File: src/rtl/reaction_pkg.sv
// Shared types and defaults for the reaction timer trial path.
// The display stage reuses the default constants below.
package reaction_pkg;

  localparam int RAND_W  = 12;
  localparam int DELAY_W = 13;
  localparam int REACT_W = 14;

  localparam int DEF_CLKS_PER_MS  = 50000;
  localparam int DEF_MIN_DELAY_MS = 1000;
  localparam int DEF_MAX_REACT_MS = 9999;

  typedef enum logic [2:0] {
    ST_IDLE,
    ST_WAIT_DELAY,
    ST_STIM,
    ST_DONE,
    ST_FALSE_START,
    ST_TIMEOUT
  } trial_state_e;

endpackage

File: src/rtl/reaction_trial_fsm_ms_tick_gen.sv
// Millisecond prescaler: one-cycle tick every CLKS_PER_MS clocks,
// restartable from zero through a synchronous clear.
module ms_tick_gen #(
  parameter int CLKS_PER_MS = 50000
) (
  input  logic clk,
  input  logic rst,
  input  logic clr,
  output logic tick
);

  localparam int CNT_W =
    (CLKS_PER_MS > 1) ? $clog2(CLKS_PER_MS) : 1;
  localparam logic [CNT_W-1:0] LAST =
    CNT_W'(CLKS_PER_MS - 1);

  logic [CNT_W-1:0] cnt;

  always_ff @(posedge clk) begin
    if (rst || clr) begin
      cnt <= '0;
    end else if (cnt == LAST) begin
      cnt <= '0;
    end else begin
      cnt <= cnt + 1'b1;
    end
  end

  assign tick = (cnt == LAST);

endmodule

File: src/rtl/reaction_trial_fsm.sv
// Reaction trial controller: random delay, stimulus LED,
// millisecond reaction timing with false-start and timeout flags.
module reaction_trial_fsm
  import reaction_pkg::*;
#(
  parameter int CLKS_PER_MS  = DEF_CLKS_PER_MS,
  parameter int MIN_DELAY_MS = DEF_MIN_DELAY_MS,
  parameter int MAX_REACT_MS = DEF_MAX_REACT_MS
) (
  input  logic               CLK_50MHZ,
  input  logic               RESET,
  input  logic [RAND_W-1:0]  random_num,
  input  logic               start,
  input  logic               button,
  output logic               led_stim,
  output logic               busy,
  output logic               result_valid,
  output logic               false_start,
  output logic               timeout,
  output logic [REACT_W-1:0] reaction_ms
);

  localparam logic [DELAY_W-1:0] MIN_D =
    DELAY_W'(MIN_DELAY_MS);
  localparam logic [REACT_W-1:0] MAX_R =
    REACT_W'(MAX_REACT_MS);

  trial_state_e       state_q;
  trial_state_e       state_d;
  logic [DELAY_W-1:0] delay_q;
  logic [DELAY_W-1:0] delay_d;
  logic [REACT_W-1:0] react_q;
  logic [REACT_W-1:0] react_d;
  logic [REACT_W-1:0] react_inc;
  logic [REACT_W-1:0] reaction_d;
  logic               led_d;
  logic               busy_d;
  logic               rv_d;
  logic               fs_d;
  logic               to_d;
  logic               tick;
  logic               tick_clr;

  ms_tick_gen #(
    .CLKS_PER_MS(CLKS_PER_MS)
  ) u_tick (
    .clk  (CLK_50MHZ),
    .rst  (RESET),
    .clr  (tick_clr),
    .tick (tick)
  );

  assign react_inc = react_q + 1'b1;

  always_comb begin
    state_d    = state_q;
    delay_d    = delay_q;
    react_d    = react_q;
    reaction_d = reaction_ms;
    led_d      = led_stim;
    rv_d       = result_valid;
    fs_d       = false_start;
    to_d       = timeout;
    tick_clr   = 1'b0;

    unique case (state_q)
      ST_IDLE, ST_DONE, ST_FALSE_START, ST_TIMEOUT: begin
        if (start) begin
          state_d    = ST_WAIT_DELAY;
          delay_d    = MIN_D + {1'b0, random_num};
          tick_clr   = 1'b1;
          rv_d       = 1'b0;
          fs_d       = 1'b0;
          to_d       = 1'b0;
          reaction_d = '0;
        end
      end
      ST_WAIT_DELAY: begin
        // An early press beats the final delay tick.
        if (button) begin
          state_d = ST_FALSE_START;
          fs_d    = 1'b1;
        end else if (tick) begin
          delay_d = delay_q - 1'b1;
          if (delay_q == DELAY_W'(1)) begin
            state_d  = ST_STIM;
            led_d    = 1'b1;
            react_d  = '0;
            tick_clr = 1'b1;
          end
        end
      end
      ST_STIM: begin
        if (button) begin
          state_d    = ST_DONE;
          reaction_d = react_q;
          led_d      = 1'b0;
          rv_d       = 1'b1;
        end else if (tick) begin
          react_d = react_inc;
          if (react_inc >= MAX_R) begin
            state_d    = ST_TIMEOUT;
            reaction_d = MAX_R;
            led_d      = 1'b0;
            to_d       = 1'b1;
          end
        end
      end
      default: begin
        state_d = ST_IDLE;
      end
    endcase

    busy_d = (state_d == ST_WAIT_DELAY) ||
             (state_d == ST_STIM);
  end

  always_ff @(posedge CLK_50MHZ) begin
    if (RESET) begin
      state_q      <= ST_IDLE;
      delay_q      <= '0;
      react_q      <= '0;
      reaction_ms  <= '0;
      led_stim     <= 1'b0;
      busy         <= 1'b0;
      result_valid <= 1'b0;
      false_start  <= 1'b0;
      timeout      <= 1'b0;
    end else begin
      state_q      <= state_d;
      delay_q      <= delay_d;
      react_q      <= react_d;
      reaction_ms  <= reaction_d;
      led_stim     <= led_d;
      busy         <= busy_d;
      result_valid <= rv_d;
      false_start  <= fs_d;
      timeout      <= to_d;
    end
  end

endmodule

File: config.mk
export PLATFORM = ihp-sg13g2
export DESIGN_NAME = reaction_trial_fsm
export DESIGN_NICKNAME = d
export VERILOG_FILES = /design/src/rtl/reaction_pkg.sv /design/src/rtl/reaction_trial_fsm_ms_tick_gen.sv /design/src/rtl/reaction_trial_fsm.sv
export SDC_FILE = /design/constraint.sdc
export NUM_CORES = 1
export LEC_CHECK = 0
export CAP_MARGIN = 5
export CORE_MARGIN = 20
export CORE_UTILIZATION = 63
export DETAILED_ROUTE_END_ITERATION = 16
export DONT_BUFFER_PORTS = 1
export HOLD_SLACK_MARGIN = 0.03
export PLACE_DENSITY = 0.88
export SLEW_MARGIN = 0
export SYNTH_ARGS = -nofsm -noshare
export SYNTH_HDL_FRONTEND = slang
export SYNTH_SLANG_ARGS = --single-unit
File: constraint.sdc
create_clock -name CLK_50MHZ -period 2 [get_ports CLK_50MHZ]
set_clock_uncertainty 0.1 [all_clocks]
set_input_delay 0 -clock CLK_50MHZ [delete_from_list [all_inputs] [get_ports CLK_50MHZ]]
set_output_delay 0 -clock CLK_50MHZ [all_outputs]
set_load 0.03 [all_outputs]
* Word-level counts from Yosys, hierarchy flattened
Index checks and enable logic that the tools add are counted.
** Cells by class
- Add/subtract/negate cells :: 4
- Order comparisons :: 1
- Eq/ne operators :: 20
- Multiplexer cells :: 43
- Reduce and logical (&&, ||, !) cells :: 15
** Operators by type and width (count)
- 14-bit two-way mux :: 9
- 14-bit one-hot mux with 2 select lines :: 2
- 13-bit two-way mux :: 3
- 13-bit one-hot mux with 2 select lines :: 1
- 3-bit two-way mux :: 7
- 2-bit != test (second input constant) :: 9
- 16-bit by 1-bit adder with 16-bit output (second input constant) :: 1
- 16-bit equality test (second input constant) :: 1
- 1-bit two-way mux :: 15
- 14-bit by 1-bit adder with 14-bit output (second input constant) :: 1
- 14-bit >= comparator (second input constant) :: 1
- 10-bit by 12-bit adder with 13-bit output (first input constant) :: 1
- 13-bit by 1-bit equality test with 1-bit output (second input constant) :: 1
- 13-bit by 1-bit subtractor with 13-bit output (second input constant) :: 1
- 6-bit AND reduction :: 2
- 1-bit one-hot mux with 2 select lines :: 5
- 3-bit by 2-bit equality test with 1-bit output (second input constant) :: 3
- 3-bit one-hot mux with 3 select lines :: 1
- 4-bit AND reduction :: 2
- 3-bit by 1-bit equality test with 1-bit output (second input constant) :: 2
- 3-bit equality test (second input constant) :: 2
- 3-bit != test (second input constant) :: 2
- 3-bit AND reduction :: 2
- 2-bit nonzero test :: 3
- 5 further kinds :: 6
** Word-level totals
- Register bits after elaboration :: 65
- Input port bits :: 16
- Output and inout port bits :: 19
- Word-level logic and storage cells :: 93

* Depth between registers and ports, before layout
Gate-level depths: netlist (run 1).
- Word-level depth :: 8
- Mapped depth :: 10
- Gate-level depth less buffers :: 6

* Modules after synthesis
From an unflattened synthesis (run 1), not the netlist that was laid out.
** Second synthesis, totals
- Cells, all modules :: 449
- Area total of the unflattened synthesis :: 6956.1 µm²
** By module, submodules not included
- reaction_trial_fsm :: times used 1, cells each 365, area an instance 5395.8 µm², sequential area each 2400.5 µm²
- ms_tick_gen :: times used 1, cells each 84, area an instance 1560.4 µm², sequential area each 783.8 µm²

* Least setup slack after synthesis (run 1)
OpenSTA, ideal clock, no wires.
- Kind :: flip-flop to flip-flop
- Start point :: reg u_tick.cnt[0]
- End point :: reg delay_q[0]
- Library setup time :: 138 ps
- Data arrival time :: 1249 ps
- Data required time :: 1762 ps
- Path slack :: 513 ps
- Stages on the path, launching flop included :: 11
- Path buffers :: 4
- Clock period less this slack :: 1487 ps
- Cells stage by stage :: dfrbpq_1 > buf_8 > and4_1 > buf_8 > nand4_1 > buf_4 > nor4_2 > or2_1 > buf_8 > o21ai_1 > a221oi_1
** On the way
- Word-level cells in the longest chain between the ends :: 3
** Ends and longest elaborated chain
- start: declaration :: line reaction_trial_fsm_ms_tick_gen.sv:17 : logic [CNT_W-1:0] cnt;
- start signal: assignment :: line reaction_trial_fsm_ms_tick_gen.sv:25 : cnt <= cnt + 1'b1;
- 16-bit equality test :: line reaction_trial_fsm_ms_tick_gen.sv:29 : assign tick = (cnt == LAST);
- 2-bit != test (no line)
- 4-bit AND reduction (no line)
- end signal: assignment :: line reaction_trial_fsm.sv:131 : delay_q <= delay_d;
- end: declaration :: line reaction_trial_fsm.sv:30 : logic [DELAY_W-1:0] delay_q;
No other way between the ends.
A chain may end at the register's enable or synchronous reset.

* Worst setup path after layout (run 1)
- Start point :: reg react_q[6]
- End point :: reg reaction_ms[13]
** On the way
- Word-level cells in the longest chain between the ends :: 4
** Ends and longest elaborated chain
- start: declaration :: line reaction_trial_fsm.sv:32 : logic [REACT_W-1:0] react_q;
- start signal: assignment :: line reaction_trial_fsm.sv:132 : react_q <= react_d;
- 14-bit by 1-bit adder with 14-bit output :: line reaction_trial_fsm.sv:53 : assign react_inc = react_q + 1'b1;
- 14-bit >= comparator :: line reaction_trial_fsm.sv:101 : if (react_inc >= MAX_R) begin
- 3-bit != test (no line)
- 4-bit AND reduction (no line)
- end signal: assignment :: line reaction_trial_fsm.sv:133 : reaction_ms <= reaction_d;
- end: declaration :: line reaction_trial_fsm.sv:20 : output logic [REACT_W-1:0] reaction_ms
No other way between the ends.

==> results of run 1 <==
-- Yosys cell counts, drive strengths merged --
cell / count / area share [%]
mux2: 5 / 1.3
a22oi: 11 / 1.7
buf: 38 / 6.6
o21ai: 38 / 4.9
nand2b: 16 / 2.1
nand2: 32 / 3.3
nand3b: 15 / 2.7
a221oi: 3 / 0.61
nor2: 60 / 6.1
inv: 15 / 1.2
and2: 9 / 1.2
nand3: 17 / 2.2
dfrbpq: 65 / 45
or4: 4 / 0.84
nor4: 7 / 1.5
nor3: 18 / 2.4
nor2b: 4 / 0.51
a21o: 4 / 0.72
xor2: 10 / 2.0
or2: 5 / 0.64
a21oi: 51 / 6.6
or3: 1 / 0.18
and3: 7 / 1.3
and4: 2 / 0.41
tiehi: 1 / 0.10
xnor2: 12 / 2.5
nand4: 11 / 1.7
-- repair_timing --
| item | CTS | global route |
|---|---|---|
| hold buffers | 22 | 0 |
| setup endpoints to repair | 0 | 6 |
| hold endpoints to repair | 65 | 0 |
| setup buffers | 0 | 2 |
-- power by group --
| group | internal [mW] | switching [mW] | total [mW] |
|---|---|---|---|
| Combinational | 0.0921 | 0.133 | 0.225 |
| Sequential | 1.79 | 0.0193 | 1.81 |
| Clock | 0.625 | 0.386 | 1.01 |
| Total | 2.51 | 0.538 | 3.05 |
-- registers in the layout (all words and copies together) (netlist names) --
register and cells:
led_stim 1, state_q 3, false_start 1, result_valid 1, busy 1, reaction_ms 14, delay_q 13, timeout 1
u_tick.cnt 16, react_q 14
-- worst max-delay path by stage --
stage | startpoint | slack (ps) | to | depth (start not counted)
floorplan | u_tick.cnt[0] | 510 | delay_q[0] | 10
global placement | u_tick.cnt[1] | 280 | reaction_ms[13] | 8
global route | react_q[6] | 90 | reaction_ms[13] | 8
finish | react_q[6] | 170 | reaction_ms[13] | 8
CTS | u_tick.cnt[0] | 130 | react_q[5] | 7
detailed placement | u_tick.cnt[0] | 180 | react_q[5] | 7
-- final cells by class --
class	instances	area [sq um]
timing repair buffer	55	613
clock inverter	15	81.6
multi-input combinational	342	3350
fill	487	2600
tie	65	472
inverter	15	81.6
sequential	65	3180
clock buffer	17	392
-- per-stage QoR --
stage	hold WS, ps	instances	total power [mW]	instance area, sq um	setup WS, ps
5_1_grt	128	574	3.15	8180	86.5
2_1_floorplan	22.8	525	1.99	7560	513
3_3_place_gp	-18.4	507	1.99	7240	283
6_report	139	574	3.05	8180	170
4_1_cts	113	561	3.05	8080	134
3_5_place_dp	-15.1	507	1.99	7240	176
-- layer usage --
layer	vias up	routed length [um]	GRT usage, %
Metal2	1591	7330	23.4
Metal5	-	0	0
Metal3	155	5030	10.8
Metal1	1800	-	-
Metal4	0	724	0.216
-- worst min-delay path: cells and delay by family --
family	cells	cell delay, ps
AOI/OAI and AO/OA	3	300
xor gates and xnor gates	1	90
and+or+nand+nor	1	150
-- kinds of logic after synthesis --
logic type	Yosys count
flops	65
other cells	1
buf+inv	53
compound gates	107
mux	5
simple gates	208
xor+xnor	22
==> flow_results.xml, run 1 <==
<?xml version="1.0" encoding="UTF-8"?>
<metrics>
  <group name="synth">
    <metric name="synth_seq_cells" unit="">65</metric>
    <metric name="syn-mean-instance-area" unit="sq um">15.4</metric>
    <metric name="synth_xor_xnor_area_share" unit="%">4.50</metric>
    <metric name="synth_comb_area_leader" unit="">simple AND/OR/NAND/NOR gates</metric>
    <metric name="synth-simple-area-share" unit="%">27.0</metric>
    <metric name="synth_mux_area_share" unit="%">1.28</metric>
    <metric name="yosys_warnings" unit="">1</metric>
    <metric name="ys_seq_area_share" unit="%">44.9</metric>
    <metric name="synth_compound_gate_area_share" unit="%">14.5</metric>
    <metric name="synth_area" unit="sq um">7090</metric>
    <metric name="post_synth_num_cell_types" unit="">35</metric>
    <metric name="synthCells" unit="">461</metric>
  </group>
  <group name="worst_setup_path">
    <metric name="critical_path_buf_inv_count" unit="">2</metric>
    <metric name="worst-r2r-setup-slack" unit="ps">170</metric>
    <metric name="criticalPathCategory" unit="">flip-flop to flip-flop</metric>
    <metric name="critical_path_required" unit="ps">2100</metric>
    <metric name="crit_path_end_kind" unit="">flip-flop</metric>
    <metric name="maximum_fanout_encountered_on_the_critical_timing_path" unit="">8</metric>
    <metric name="path_cells" unit="">nand4_1 -&gt; nor4_1 -&gt; nor4_2 -&gt; a21oi_2 -&gt; buf_1 -&gt; buf_1 -&gt; nand2_1 -&gt; a21oi_1</metric>
    <metric name="timing.rr.end" unit="">reaction_ms[13]</metric>
    <metric name="category_of_the_worst_setup_path_launch_point" unit="">flip-flop</metric>
    <metric name="worst_path_dominant_cell_family" unit="">simple AND/OR/NAND/NOR gates</metric>
    <metric name="critical_path.max_stage_delay" unit="ps">320</metric>
    <metric name="worst-endpoint-arrival" unit="ps">1930</metric>
    <metric name="path_common_cell" unit="">buf_1</metric>
    <metric name="critPathSlowestCell" unit="">nand4_1</metric>
    <metric name="r2r-start" unit="">react_q[6]</metric>
    <metric name="ff2ff_path_depth" unit="">8</metric>
  </group>
  <group name="die">
    <metric name="core_area" unit="sq um">10800</metric>
    <metric name="die-height" unit="um">146</metric>
    <metric name="pin_count" unit="">35</metric>
    <metric name="die_w" unit="um">146</metric>
    <metric name="starting_density" unit="%">65.8</metric>
    <metric name="n_tap_cell" unit="">0</metric>
    <metric name="die_outline_area" unit="sq um">21300</metric>
    <metric name="row_count" unit="">27</metric>
  </group>
  <group name="cts">
    <metric name="cts_sinks" unit="">65</metric>
    <metric name="cts_resized" unit="">0</metric>
    <metric name="clockBufferDepth" unit="">2</metric>
    <metric name="root_buffer_cell" unit="">buf_4</metric>
    <metric name="cts_tree" unit="">done</metric>
    <metric name="clock_latency" unit="ps">330</metric>
    <metric name="ctsHtreeMaxLevel" unit="">4</metric>
    <metric name="cts.clk_slew.worst_paths" unit="ps">30</metric>
    <metric name="tritoncts.num_buffers" unit="">17</metric>
  </group>
  <group name="route">
    <metric name="dr_total_vias" unit="">3546</metric>
    <metric name="wl_per_cell" unit="um">22.8</metric>
    <metric name="violation_count_after_the_first_detailed_routing_iteration" unit="">301</metric>
    <metric name="routed_wirelength" unit="um">13100</metric>
    <metric name="remaining_drc_errors" unit="">0</metric>
    <metric name="drt-vias-per-instance" unit="">6.18</metric>
    <metric name="antenna_violating_nets_post_route" unit="">0</metric>
    <metric name="firstDrtPassIters" unit="">5</metric>
  </group>
  <group name="grt">
    <metric name="antenna_violations_before_repair" unit="">0</metric>
    <metric name="pin_count_of_the_biggest_net_entering_global_routing" unit="">49</metric>
    <metric name="first_global_vias" unit="">3258</metric>
    <metric name="globalRouteOverflowTotal" unit="">0</metric>
    <metric name="grt_first_pass_wirelength" unit="um">20100</metric>
    <metric name="grt_total_usage" unit="%">8.19</metric>
  </group>
  <group name="run">
    <metric name="maxCapViolations" unit="">0</metric>
  </group>
  <group name="sta">
    <metric name="fin_setup_tns" unit="ps">0</metric>
    <metric name="timing.final.max_slew_violations" unit="">0</metric>
    <metric name="final_report_hold_violation_count" unit="">0</metric>
    <metric name="transition_time_of_the_tightest_slew_check_pin" unit="ps">446</metric>
    <metric name="fmax" unit="MHz">546</metric>
    <metric name="fanout_violations" unit="">1</metric>
    <metric name="setup_repair_after_global_routing_missed_its_margin" unit="">false</metric>
    <metric name="final-setup-viol-count" unit="">0</metric>
    <metric name="max_slew_margin" unit="%">82.2</metric>
    <metric name="finalWorstPathRequiredPeriod" unit="ps">1830</metric>
    <metric name="layout_worst_path_cycle_share" unit="%">91.5</metric>
  </group>
  <group name="run_status">
    <metric name="failing_checks" unit="">max-fanout violations</metric>
    <metric name="run_status" unit="">complete, but fails checks</metric>
  </group>
  <group name="worst_hold_path">
    <metric name="worstHoldStart" unit="">random_num[5]</metric>
    <metric name="worstHoldEndpoint" unit="">delay_q[11]</metric>
    <metric name="worst_hold_path.num_cells" unit="">5</metric>
    <metric name="worst_min_delay_path_class" unit="">input pin to flip-flop</metric>
  </group>
  <group name="place">
    <metric name="dp_hpwl" unit="um">9020</metric>
    <metric name="placement.io_buffers" unit="">0</metric>
    <metric name="gpl.final_weighted_congestion" unit="">0.511</metric>
  </group>
  <group name="final_layout">
    <metric name="drive_above_1_share" unit="%">4.53</metric>
    <metric name="final_net_count" unit="">577</metric>
    <metric name="postLayoutCoreUtil" unit="%">75.9</metric>
    <metric name="synthToLayoutAreaGrowth" unit="%">15.3</metric>
    <metric name="final_cell_mix" unit="">65 x dfrbpq_1, 65 x tiehi, 60 x nor2_1</metric>
    <metric name="num_antenna_cells" unit="">0</metric>
  </group>
  <group name="power_and_ir_drop">
    <metric name="p_leak" unit="nW">203</metric>
    <metric name="irDropWorstVdd" unit="uV">4310</metric>
    <metric name="power.density" unit="nW/um^2">373</metric>
  </group>
</metrics>
No activity file was read; power rests on OpenSTA's default activity.
==> run 2: changes to the inputs <==
Settings changed: ABC_AREA set to 1, PLACE_DENSITY 0.88 to 0.82.
==> flow_results.xml, run 2 <==
<?xml version="1.0" encoding="UTF-8"?>
<metrics>
  <group name="final_layout">
    <metric name="mostFrequentLayoutCell" unit="">nand2_1</metric>
    <metric name="drive_above_1_share" unit="%">7.59</metric>
    <metric name="num_antenna_cells" unit="">0</metric>
    <metric name="sequential_cell_area" unit="sq um">3190</metric>
    <metric name="fillers" unit="">409</metric>
    <metric name="design_area" unit="sq um">8150</metric>
    <metric name="final_instance_count_excl_fillers" unit="">619</metric>
    <metric name="layout_top_registers" unit="">u_tick.cnt (16), react_q (14), reaction_ms (14)</metric>
    <metric name="final_net_count" unit="">622</metric>
    <metric name="synthToLayoutAreaGrowth" unit="%">21.9</metric>
    <metric name="multi_input_comb_area" unit="sq um">3030</metric>
    <metric name="regMostFlops" unit="">u_tick.cnt</metric>
    <metric name="final_cell_mix" unit="">74 x nand2_1, 66 x inv_1, 65 x tiehi</metric>
    <metric name="largest_register_ff_count" unit="">16</metric>
  </group>
  <group name="cts">
    <metric name="clock_latency" unit="ps">330</metric>
    <metric name="cts_sinks" unit="">65</metric>
    <metric name="cts.clk_slew.worst_paths" unit="ps">30</metric>
    <metric name="clockBufferDepth" unit="">2</metric>
    <metric name="root_buffer_cell" unit="">buf_4</metric>
    <metric name="tritoncts.num_buffers" unit="">17</metric>
    <metric name="ctsHtreeMaxLevel" unit="">4</metric>
    <metric name="cts_tree" unit="">done</metric>
  </group>
  <group name="sta">
    <metric name="fanout_violations" unit="">1</metric>
    <metric name="finalWorstPathRequiredPeriod" unit="ps">1970</metric>
    <metric name="setup_repair_after_global_routing_missed_its_margin" unit="">true</metric>
    <metric name="fmax" unit="MHz">507</metric>
    <metric name="final_report_hold_violation_count" unit="">0</metric>
    <metric name="transition_time_of_the_tightest_slew_check_pin" unit="ps">276</metric>
    <metric name="max_slew_margin" unit="%">89.0</metric>
    <metric name="layout_worst_path_cycle_share" unit="%">98.7</metric>
    <metric name="timing.final.max_slew_violations" unit="">0</metric>
    <metric name="final-setup-viol-count" unit="">0</metric>
  </group>
  <group name="route">
    <metric name="remaining_drc_errors" unit="">0</metric>
    <metric name="firstDrtPassIters" unit="">5</metric>
    <metric name="antenna_violating_nets_post_route" unit="">0</metric>
    <metric name="dr_total_vias" unit="">3484</metric>
    <metric name="wl_per_cell" unit="um">19.9</metric>
    <metric name="violation_count_after_the_first_detailed_routing_iteration" unit="">211</metric>
    <metric name="routed_wirelength" unit="um">12300</metric>
    <metric name="drt-vias-per-instance" unit="">5.63</metric>
  </group>
  <group name="worst_setup_path">
    <metric name="worst_path_dominant_cell_family" unit="">simple AND/OR/NAND/NOR gates</metric>
    <metric name="critPathSlowestCell" unit="">dfrbpq_2</metric>
    <metric name="critical_path_buf_inv_count" unit="">1</metric>
    <metric name="worst-endpoint-arrival" unit="ps">2090</metric>
    <metric name="critical_path.max_stage_delay" unit="ps">220</metric>
    <metric name="maximum_fanout_encountered_on_the_critical_timing_path" unit="">8</metric>
    <metric name="crit_path_end_kind" unit="">flip-flop</metric>
    <metric name="critical_path_required" unit="ps">2110</metric>
    <metric name="criticalPathCategory" unit="">flip-flop to flip-flop</metric>
    <metric name="path_cells" unit="">nand2_2 -&gt; nor2_2 -&gt; nand4_1 -&gt; nor3_2 -&gt; nand4_1 -&gt; xnor2_1 -&gt; nand3_1 -&gt; nand2_2 -&gt; buf_4 -&gt; nand3_1 -&gt; nand2_1 -&gt; nor2_1</metric>
    <metric name="category_of_the_worst_setup_path_launch_point" unit="">flip-flop</metric>
  </group>
  <group name="die">
    <metric name="n_tap_cell" unit="">0</metric>
    <metric name="die-height" unit="um">143</metric>
    <metric name="core_area" unit="sq um">10100</metric>
    <metric name="pin_count" unit="">35</metric>
    <metric name="starting_density" unit="%">66.3</metric>
    <metric name="die_w" unit="um">143</metric>
    <metric name="row_count" unit="">26</metric>
    <metric name="die_outline_area" unit="sq um">20500</metric>
  </group>
  <group name="grt">
    <metric name="globalRouteOverflowTotal" unit="">0</metric>
    <metric name="grt_first_pass_wirelength" unit="um">19600</metric>
    <metric name="grt_total_usage" unit="%">8.37</metric>
    <metric name="pin_count_of_the_biggest_net_entering_global_routing" unit="">32</metric>
    <metric name="antenna_violations_before_repair" unit="">0</metric>
    <metric name="first_global_vias" unit="">3321</metric>
  </group>
  <group name="synth">
    <metric name="synth_area" unit="sq um">6690</metric>
    <metric name="syn-mean-instance-area" unit="sq um">14.0</metric>
    <metric name="ys_top_cells_by_area" unit="">dfrbpq_1 48%, nand2_1 8.4%, nor2_1 6.9%</metric>
    <metric name="synth_seq_cells" unit="">65</metric>
    <metric name="synth_top_area_share" unit="%">47.6</metric>
    <metric name="ys_top_cells_by_count" unit="">77 x nand2_1, 65 x dfrbpq_1, 64 x nor2_1</metric>
    <metric name="synthCells" unit="">479</metric>
    <metric name="synthDominantAreaCellType" unit="">dfrbpq_1</metric>
    <metric name="post-synth-top-count-cell" unit="">nand2_1</metric>
    <metric name="yosys_warnings" unit="">1</metric>
    <metric name="ys_seq_area_share" unit="%">47.6</metric>
    <metric name="yosys_most_used_dff" unit="">dfrbpq_1</metric>
    <metric name="post_synth_num_cell_types" unit="">28</metric>
  </group>
  <group name="place">
    <metric name="place_inst" unit="">547</metric>
    <metric name="dp_hpwl" unit="um">8810</metric>
    <metric name="placement.cell_area" unit="sq um">7140</metric>
    <metric name="gpl.final_weighted_congestion" unit="">0.490</metric>
    <metric name="placement.io_buffers" unit="">0</metric>
  </group>
  <group name="power_and_ir_drop">
    <metric name="finalPower" unit="mW">3.20</metric>
    <metric name="irDropWorstVdd" unit="uV">7390</metric>
    <metric name="power.density" unit="nW/um^2">392</metric>
    <metric name="p_leak" unit="nW">170</metric>
  </group>
  <group name="run_status">
    <metric name="run_status" unit="">complete, but fails checks</metric>
    <metric name="failing_checks" unit="">max-fanout violations</metric>
  </group>
  <group name="worst_hold_path">
    <metric name="worst_min_delay_path_class" unit="">input pin to flip-flop</metric>
  </group>
  <group name="run">
    <metric name="maxCapViolations" unit="">0</metric>
  </group>
</metrics>
==> run 2: area by class of cell <==
cell class,count,share of cell area (%)
Clock buffer,17,4.81
Timing Repair Buffer,64,8.37
Multi-Input combinational cell,340,37.2
Inverter,53,3.72
Sequential cell,65,39.1
Tie cell,65,5.79
Clock inverter,15,1.00
==> run 2: timing repair <==
action,4_1_cts,5_1_grt
hold buffers,22,0
setup buffers,1,12
pin swaps,0,7
setup endpoints to repair,1,24
endpoints found under the hold margin,65,0
gates resized for setup,0,14
==> run 2: where the power goes <==
part	total, mW	internal (mW)	switching (mW)
combinational	0.298	0.121	0.177
clock	1.01	0.624	0.382
sequential	1.89	1.84	0.0506
total	3.20	2.59	0.609
==> run 2: final timing paths <==
check	startpoint	to	slack [ps]	depth (start not counted)
setup / recovery	react_q[1]	reaction_ms[2]	30	12
hold / removal	random_num[6]	delay_q[8]	70	9
setup reg to reg	react_q[1]	reaction_ms[2]	30	12
hold reg to reg	u_tick.cnt[0]	u_tick.cnt[0]	180	1
==> run 2: cell families (layout without fill, tap and decap cells) <==
kind of cell              after synthesis  after routing  synth area share, %
AOI/OAI and AO/OA                      86             86                 12.1
buffers and inverters                  73            149                 7.40
DFF                                    65             65                 47.6
other                                   1             65                0.108
and+or+nand+nor                       241            241                 29.9
xor gates and xnor gates               13             13                 2.82
==> run 2: layer usage <==
| metal | part of all wire (%) | wire length, um | GRT usage [%] |
|---|---|---|---|
| Metal5 | 0 | 0 | 0 |
| Metal3 | 39 | 4780 | 12.0 |
| Metal4 | 5.1 | 634 | 0.232 |
| Metal2 | 56 | 6920 | 22.5 |
==> run 2: tightest hold or removal path, delay by kind of cell <==
kind	cells	cell delay (ps)
AND/OR/NAND/NOR	5	230
AO/OA/AOI/OAI	1	80
buffers and inverters	3	150
==> run 2: stage by stage <==
step	TNS (ps)	setup WS, ps	utilization (%)	hold WS [ps]
after global routing	-500	-105	80.8	91.9
final	0	26.1	80.8	70.9
after detailed placement	0	21.2	70.7	-12.8
after global placement	0	143	70.7	-13.6
after CTS	0	36.5	79.0	38.3
after floorplan	0	156	-	42.1
